===== config.mk =====
export PLATFORM = ihp-sg13g2
export DESIGN_NAME = instr_fetch_unit
export DESIGN_NICKNAME = d
export VERILOG_FILES = /design/src/rtl/riscv_fetch_pkg.sv /design/src/rtl/fetch_fifo.sv /design/src/rtl/instr_fetch_unit.sv
export SDC_FILE = /design/constraint.sdc
export NUM_CORES = 1
export LEC_CHECK = 0
export ABC_CLOCK_PERIOD_IN_PS = 1310
export BUFFER_PORTS_ARGS = -buffer_cell sg13g2_buf_2
export CELL_PAD_IN_SITES_DETAIL_PLACEMENT = 0
export CELL_PAD_IN_SITES_GLOBAL_PLACEMENT = 1
export CORE_UTILIZATION = 40
export CTS_CLUSTER_SIZE = 6
export DETAILED_ROUTE_END_ITERATION = 12
export PLACE_DENSITY = 0.73
export SLEW_MARGIN = 20
export SYNTH_ARGS = -nofsm -noshare
export SYNTH_HDL_FRONTEND = slang
export SYNTH_SLANG_ARGS = --single-unit

===== constraint.sdc =====
create_clock -name clk -period 1.31 [get_ports clk]
set_input_delay 0.0655 -clock clk [delete_from_list [all_inputs] [get_ports clk]]
set_output_delay 0.0655 -clock clk [all_outputs]
set_load 0.05 [all_outputs]

===== src/rtl/riscv_fetch_pkg.sv =====
// Shared types and constants for the instruction fetch stage.
// Imported by the fetch top level and its instruction buffer.
package riscv_fetch_pkg;

  typedef enum logic [1:0] {
    REQ,
    WAIT,
    DROP
  } fetch_state_t;

  localparam logic [31:0] DEFAULT_RESET_PC = 32'h0000_0000;
  localparam int          INSTR_WIDTH      = 32;
  localparam logic [31:0] PC_STEP          = 32'd4;

endpackage


===== src/rtl/fetch_fifo.sv =====
// Small power-of-two instruction buffer between fetch and decode.
// Output reads as zero when empty; flush wins over push and pop.
module fetch_fifo #(
  parameter int DEPTH = 2,
  parameter int WIDTH = 64
) (
  input  logic                   clk,
  input  logic                   rst,
  input  logic                   flush_i,
  input  logic                   push_i,
  input  logic [WIDTH-1:0]       data_i,
  input  logic                   pop_i,
  output logic                   valid_o,
  output logic [WIDTH-1:0]       data_o,
  output logic [$clog2(DEPTH):0] count_o
);

  localparam int AW = $clog2(DEPTH);
  localparam int CW = AW + 1;

  logic [WIDTH-1:0] mem_q [DEPTH];
  logic [AW-1:0]    rd_q, rd_d;
  logic [AW-1:0]    wr_q, wr_d;
  logic [CW-1:0]    cnt_q, cnt_d;
  logic             full, do_push, do_pop;

  assign full    = (cnt_q == CW'(DEPTH));
  assign do_pop  = pop_i && (cnt_q != '0);
  assign do_push = push_i && (!full || do_pop);

  always_comb begin
    rd_d  = rd_q;
    wr_d  = wr_q;
    cnt_d = cnt_q;
    if (flush_i) begin
      rd_d  = '0;
      wr_d  = '0;
      cnt_d = '0;
    end else begin
      if (do_push) wr_d = wr_q + 1'b1;
      if (do_pop)  rd_d = rd_q + 1'b1;
      if (do_push && !do_pop) cnt_d = cnt_q + 1'b1;
      if (do_pop && !do_push) cnt_d = cnt_q - 1'b1;
    end
  end

  always_ff @(posedge clk or posedge rst) begin
    if (rst) begin
      rd_q  <= '0;
      wr_q  <= '0;
      cnt_q <= '0;
    end else begin
      rd_q  <= rd_d;
      wr_q  <= wr_d;
      cnt_q <= cnt_d;
    end
  end

  // Storage needs no reset: valid_o masks stale entries.
  always_ff @(posedge clk) begin
    if (do_push && !flush_i) mem_q[wr_q] <= data_i;
  end

  assign valid_o = (cnt_q != '0);
  assign data_o  = valid_o ? mem_q[rd_q] : '0;
  assign count_o = cnt_q;

endmodule


===== src/rtl/instr_fetch_unit.sv =====
// Fetch stage: owns the fetch PC, issues one request at a time,
// buffers returned words with their PCs for decode.
module instr_fetch_unit
  import riscv_fetch_pkg::*;
#(
  parameter logic [31:0] RESET_PC   = DEFAULT_RESET_PC,
  parameter int          FIFO_DEPTH = 2
) (
  input  logic        clk,
  input  logic        rst,
  output logic        imem_req_valid,
  input  logic        imem_req_ready,
  output logic [31:0] imem_req_addr,
  input  logic        imem_rsp_valid,
  input  logic [31:0] imem_rsp_data,
  input  logic        redirect_valid,
  input  logic [31:0] redirect_pc,
  output logic        instr_valid,
  input  logic        instr_ready,
  output logic [31:0] instr_out,
  output logic [31:0] instr_pc
);

  localparam int CW = $clog2(FIFO_DEPTH) + 1;
  localparam int EW = 2 * INSTR_WIDTH;

  fetch_state_t  state_q, state_d;
  logic [31:0]   fetch_pc_q, fetch_pc_d;
  logic [31:0]   req_pc_q, req_pc_d;
  logic [CW-1:0] fifo_cnt;
  logic [EW-1:0] fifo_head;
  logic          hs, push;
  logic          unused_rpc_lsb;

  assign unused_rpc_lsb = ^redirect_pc[1:0];

  // Space for the response is reserved when the request goes out.
  assign imem_req_valid = !rst && (state_q == REQ)
                        && (fifo_cnt < CW'(FIFO_DEPTH));
  assign imem_req_addr  = fetch_pc_q;
  assign hs             = imem_req_valid && imem_req_ready;

  always_comb begin
    state_d    = state_q;
    fetch_pc_d = fetch_pc_q;
    req_pc_d   = req_pc_q;
    push       = 1'b0;
    if (hs) begin
      fetch_pc_d = fetch_pc_q + PC_STEP;
      req_pc_d   = fetch_pc_q;
    end
    if (redirect_valid) fetch_pc_d = {redirect_pc[31:2], 2'b00};
    unique case (state_q)
      REQ: begin
        if (hs) state_d = redirect_valid ? DROP : WAIT;
      end
      WAIT: begin
        if (imem_rsp_valid) begin
          state_d = REQ;
          push    = !redirect_valid;
        end else if (redirect_valid) begin
          state_d = DROP;
        end
      end
      DROP: begin
        if (imem_rsp_valid) state_d = REQ;
      end
      default: state_d = REQ;
    endcase
  end

  always_ff @(posedge clk or posedge rst) begin
    if (rst) begin
      state_q    <= REQ;
      fetch_pc_q <= RESET_PC;
      req_pc_q   <= '0;
    end else begin
      state_q    <= state_d;
      fetch_pc_q <= fetch_pc_d;
      req_pc_q   <= req_pc_d;
    end
  end

  fetch_fifo #(
    .DEPTH (FIFO_DEPTH),
    .WIDTH (EW)
  ) u_fifo (
    .clk     (clk),
    .rst     (rst),
    .flush_i (redirect_valid),
    .push_i  (push),
    .data_i  ({imem_rsp_data, req_pc_q}),
    .pop_i   (instr_ready),
    .valid_o (instr_valid),
    .data_o  (fifo_head),
    .count_o (fifo_cnt)
  );

  assign instr_out = fifo_head[EW-1:INSTR_WIDTH];
  assign instr_pc  = fifo_head[INSTR_WIDTH-1:0];

endmodule


=== Yosys cells after proc, flatten, opt, wreduce, memory -nomap -nowiden ===
Memories as Yosys holds them, arrays and structs flattened.
Cells that the tools add are included.

* Flip-flop bits (word level): 70
* RAM bits: 128
* Input bits: 70
* Output and inout port bits: 98
* Logic and storage cells: 60
* Memories kept: 1

{| class="wikitable"
|+ Memories
! memory !! depth !! bits a word !! rd ports !! clocked after memory_dff !! write ports !! line !! RTL
|-
| u_fifo.mem_q || 2 || 64 || 1 || 0 || 1 || fetch_fifo.sv:21 || <nowiki>logic [WIDTH-1:0] mem_q [DEPTH];</nowiki>
|}

* Add/subtract/negate cells: 5
* Order comparisons: 1
* Equality and inequality tests: 6
* Multiplexer cells: 20
* Reductions and logical operators: 21

{| class="wikitable"
|+ Operators with widths
! operator !! number
|-
| 32-bit two-way mux || 2
|-
| 64-bit two-way mux || 1
|-
| 32-bit by 3-bit adder with 32-bit output, second input constant || 1
|-
| 2-bit two-way mux || 8
|-
| 1-bit logical AND || 8
|-
| 1-bit two-way mux || 8
|-
| 2-bit nonzero test || 4
|-
| 2-bit one-hot mux with 3 select lines || 1
|-
| 1-bit logical NOT || 5
|-
| 2-bit == test, second input constant || 2
|-
| 2-bit inequality test, second input constant || 2
|-
| 3-bit inequality test, second input constant || 1
|-
| 3-bit AND reduction || 1
|-
| 3-bit nonzero test || 1
|-
| 1-bit adder, second input constant || 2
|-
| 2-bit by 1-bit adder with 2-bit output, second input constant || 1
|-
| 2-bit by 1-bit == test with 1-bit output, second input constant || 1
|-
| 2-bit logical NOT || 1
|-
| 2-bit less-than comparator, second input constant || 1
|-
| 2-bit by 1-bit subtractor with 2-bit output, second input constant || 1
|-
| 1-bit logical OR || 1
|}

=== Longest topological paths before layout ===
* Depth after elaboration: 8
* Mapped depth: 9
* Gate-level depth less buffers: 6

=== By module ===
A second synthesis with hierarchy kept.

* Cells, all modules: 785
* Area, all modules: 16540.1 µm²

{| class="wikitable"
|+ By module, submodules not included
! module !! times used !! cells an instance !! area an instance (µm²) !! seq. area each (µm²)
|-
| fetch_fifo || 1 || 516 || 11276.5 || 6466.5
|-
| instr_fetch_unit || 1 || 269 || 5263.6 || 3037.3
|}

=== Worst setup path before layout ===
No wires, ideal clock.

* Path type: register to register
* Start point: reg fetch_pc_q[3], in the netlist imem_req_addr[3]
* End point: reg fetch_pc_q[29], in the netlist imem_req_addr[29]
* Setup time: 0.117 ns
* Arrival: 1.324 ns
* Data required time: 1.193 ns
* Setup slack: -0.132 ns
* Cell stages (with the launch flop): 7
* Path buffers: 1
* Period minus slack after synthesis: 1.442 ns
* Path through: dfrbpq_1 > nand4_1 > or4_1 > buf_8 > nor4_2 > xor2_1 > mux2_1

* Word-level cells in the longest chain between the ends: 3

{| class="wikitable"
|+ Ends and longest elaborated chain
! item !! line !! RTL
|-
| start: declaration || instr_fetch_unit.sv:28 || <nowiki>logic [31:0] fetch_pc_q, fetch_pc_d;</nowiki>
|-
| start signal: assignment || instr_fetch_unit.sv:79 || <nowiki>fetch_pc_q <= fetch_pc_d;</nowiki>
|-
| 32-bit by 3-bit adder with 32-bit output || instr_fetch_unit.sv:49 || <nowiki>fetch_pc_d = fetch_pc_q + PC_STEP;</nowiki>
|-
| 32-bit two-way mux || instr_fetch_unit.sv:48 || <nowiki>if (hs) begin</nowiki>
|-
| 32-bit two-way mux || instr_fetch_unit.sv:52 || <nowiki>if (redirect_valid) fetch_pc_d = {redirect_pc[31:2], 2'b00};</nowiki>
|}

No other way between the ends. The select of a mux whose other input is x is not followed.
A chain may end at the register's enable or synchronous reset.

=== Worst setup path in the final report ===
* Start point: reg u_fifo.cnt_q[1], in the netlist u_fifo.count_o[1]
* End point: reg fetch_pc_q[27], in the netlist imem_req_addr[27]

* Word-level cells in the longest chain between the ends: 4

{| class="wikitable"
|+ Ends and longest elaborated chain
! item !! line !! RTL
|-
| start: declaration || fetch_fifo.sv:24 || <nowiki>logic [CW-1:0] cnt_q, cnt_d;</nowiki>
|-
| start signal: assignment || fetch_fifo.sv:55 || <nowiki>cnt_q <= cnt_d;</nowiki>
|-
| 2-bit less-than comparator || instr_fetch_unit.sv:39 || <nowiki>&& (fifo_cnt < CW'(FIFO_DEPTH));</nowiki>
|-
| 1-bit logical AND || instr_fetch_unit.sv:39 ||
|-
| 1-bit logical AND || instr_fetch_unit.sv:41 || <nowiki>assign hs = imem_req_valid && imem_req_ready;</nowiki>
|-
| 2-bit nonzero test (no line) || n/a ||
|}

No other way between the ends.

==> metrics.yaml <==
setup_path:
  rr_startpoint: "u_fifo.count_o[1]"
  cp_max_fo: 6
  worstSetupEndpointType: "flop"
  critPathRequiredTime_ns: 1.54
  critPathKind: "reg2reg"
  rr_worst_depth: 7
  cpPeakStageDelay_ns: 0.24
  path_common_cell: "or4_1"
  cp_num_buf_inv: 2
  cp_top_family: "simple AND/OR/NAND/NOR gates"
  cp_num_cells: 7
  path_cells: "buf_1, or4_1, or4_1, buf_4, nor3_1, xnor2_1, o21ai_1"
  startpoint: "u_fifo.count_o[1]"
  cp_data_arrival_time_ns: 1.52
  cp-start-kind: "flop"
  slowest_stage: "or4_1"
worst_hold_path:
  hp-class: "in2reg"
  worstHoldStart: "redirect_pc[19]"
  min_delay_path_depth: 4
die:
  ios: 168
  die_area_mm2: 0.05586
  die_x_um: 236.4
  tapcell.inserted: 0
  die_h_um: 236.4
  core_mm2: 0.03944
  start_util: 0.4112
  core.rowCount: 52
cts:
  ctsHtreeMaxLevel: 5
  clk_path_buf_depth: 3
  cts_tree: "built"
  clk_latency_ns: 0.38
  cts.sinks: 190
  cts-buffers-inserted: 49
  cts_root_buf: "buf_8"
  clkSlewWorstSetupHoldPaths_ns: 0.03
route:
  drc: 0
  vias: 6355
  firstDrtPassIters: 4
  routed_via_density: 5.088
  post_drt_wl_per_cell_um: 25.06
  wl_um: 31300
  antenna_left: 0
  drt_iter0_drc: 213
synthesis:
  avgSynthCellArea_um2: 21.01
  yosys.area.top_type: "dfrbpq_1"
  synth_top_area_share: 0.5740
  syn-instance-count: 772
  yosysWarnings: 1
  syn-cell-area_mm2: 0.01622
  synth_most_common_cell: "dfrbpq_1"
  synthTopCellsByArea: "dfrbpq_1 (57%), mux2_1 (17%), nand2_1 (5.1%)"
  ys_ff_latch: 190
  synth_cell_types: 32
  synthTopCellsByCount: "dfrbpq_1 (190), mux2_1 (150), nand2_1 (114)"
  yosysSeqAreaShare: 0.5740
  synth_flop_cell: "dfrbpq_1"
power_and_ir_drop:
  peakVddDrop_v: 0.01310
  switching_share: 0.1772
  p_per_area_mw_per_mm2: 727.3
  p_leak_nw: 1227
  internal_power_mw: 13.88
  total_power_mw: 16.87
  power_frac_clock: 0.321
  pwr-share-comb: 0.103
  pwr-share-seq: 0.576
  p_switching_mw: 2.990
sta:
  setup_slack_ns: 0.02471
  finalSetupTns_ns: 0
  period_share: 0.9811
  clock.fmax_mhz: 778.0
  rsz0062_at_grt: "true"
  tightest_slew_ns: 0.2216
  finalHoldViolCount: 0
  slew_headroom: 0.9116
  slew_violations: 0
  finalCriticalPeriod_ns: 1.285
  holdWs_ns: 0.2300
  finalSetupViolCount: 0
  drv_fanout: 1
  finClkSkew_ns: 0.01354
finish:
  final_net_count: 1317
  drive_above_1_share: 0.2834
  multiInputGateArea_mm2: 0.006454
  area_growth_pct: 43.05
  final_util: 0.5882
  nFillCells: 1957
  antennaDiodeCount: 0
  regArea_mm2: 0.009322
grt:
  first_global_vias: 7150
  grt-ovfl-total: 0
  grtUsageTotal: 0.07481
  antenna_found_initial: 0
  grt_max_degree: 17
  grt_pass1_wl_um: 48370
place:
  finalWeightedCongestion: 0.5440
  dp_slack_ns: 0.01201
  io_buffer_count: 161
  hpwl_um: 23140
outcome:
  status: "complete, but fails checks"
  violations: "fanout limit"
flow_run:
  maxCapViolations: 0
==> repair_timing <==
| action | in CTS | in global routing |
|---|---|---|
| pin swaps | 2 | 11 |
| setup endpoints to repair | 60 | 208 |
| gates cloned | 0 | 0 |
| endpoints found under the hold margin | 103 | 0 |
| resized for setup | 148 | 79 |
| setup buffers | 0 | 8 |
| hold buffers | 69 | 0 |
==> per-stage QoR <==
stage	cell area, µm²	cells
after floorplan	17150	898
after global placement	19090	1119
after detailed placement	19090	1119
after CTS	22640	1241
after global routing	23200	1249
final	23200	1249
==> placed cells by master, fill, tap and decap left out, types with 12 or more instances in the layout <==
cell type,n
a21oi_2,53
tiehi,124
a21oi_1,12
buf_2,126
dlygate4sd3_1,69
buf_4,16
nand2_1,113
buf_1,64
dfrbpq_1,182
o21ai_1,34
xnor2_1,21
mux2_1,150
buf_16,17
buf_8,114
nand2b_1,63
==> power by group through the flow <==
stage | Clock [mW] | Combinational (mW) | Sequential (mW)
after global placement | 0 | 1.44 | 9.79
after CTS | 5.50 | 1.68 | 9.74
after global routing | 5.77 | 1.91 | 9.83
final | 5.41 | 1.74 | 9.72
after detailed placement | 0 | 1.47 | 9.80
after floorplan | 0 | 0.994 | 9.78
==> worst paths after layout <==
kind	slack (ns)	to
max	0.02	imem_req_addr[27]
min	0.23	imem_req_addr[19]
max reg2reg	0.02	imem_req_addr[27]
min reg2reg	0.30	req_pc_q[13]
max in group asynchronous	0.55	req_pc_q[3]
min in group asynchronous	0.33	state_q[1]
==> flip-flops by register name (all words and copies together), names as in the netlist <==
register,count
u_fifo.mem_q,124
imem_req_addr,30
req_pc_q,30
state_q,2
u_fifo.count_o,2
u_fifo.rd_q,1
u_fifo.wr_q,1
==> worst register-to-register path, stage by stage (launching register included) <==
cell	delay [ns]
dfrbpq_2	0.19
buf_1	0.07
or4_1	0.17
or4_1	0.24
buf_4	0.13
nor3_1	0.13
xnor2_1	0.11
o21ai_1	0.11
==> layer usage <==
metal | wire (µm) | track usage | vias to the layer above
Metal3 | 14430 | 0.1298 | 42
Metal1 | - | - | 3605
Metal4 | 255 | 0 | 0
Metal5 | 0 | 0 | -
Metal2 | 16610 | 0.1730 | 2708
==> cell type report <==
type | instances | area share
sequential | 190 | 0.4018
multi-input combinational | 514 | 0.2782
timing repair buffer | 355 | 0.2116
clock buffer | 51 | 0.06546
tie | 128 | 0.04004
inverter | 9 | 0.002425
clock inverter | 2 | 0.0004693
==> cells by family after synthesis <==
family,Yosys count,share of synthesized area
AO/OA/AOI/OAI,101,0.05683
XOR/XNOR,32,0.02864
buffers and inverters,66,0.04654
flip-flops,190,0.5740
multiplexers,150,0.1678
other,2,0.0008951
AND/OR/NAND/NOR,231,0.1253
Power figures use the tool's default switching activity.
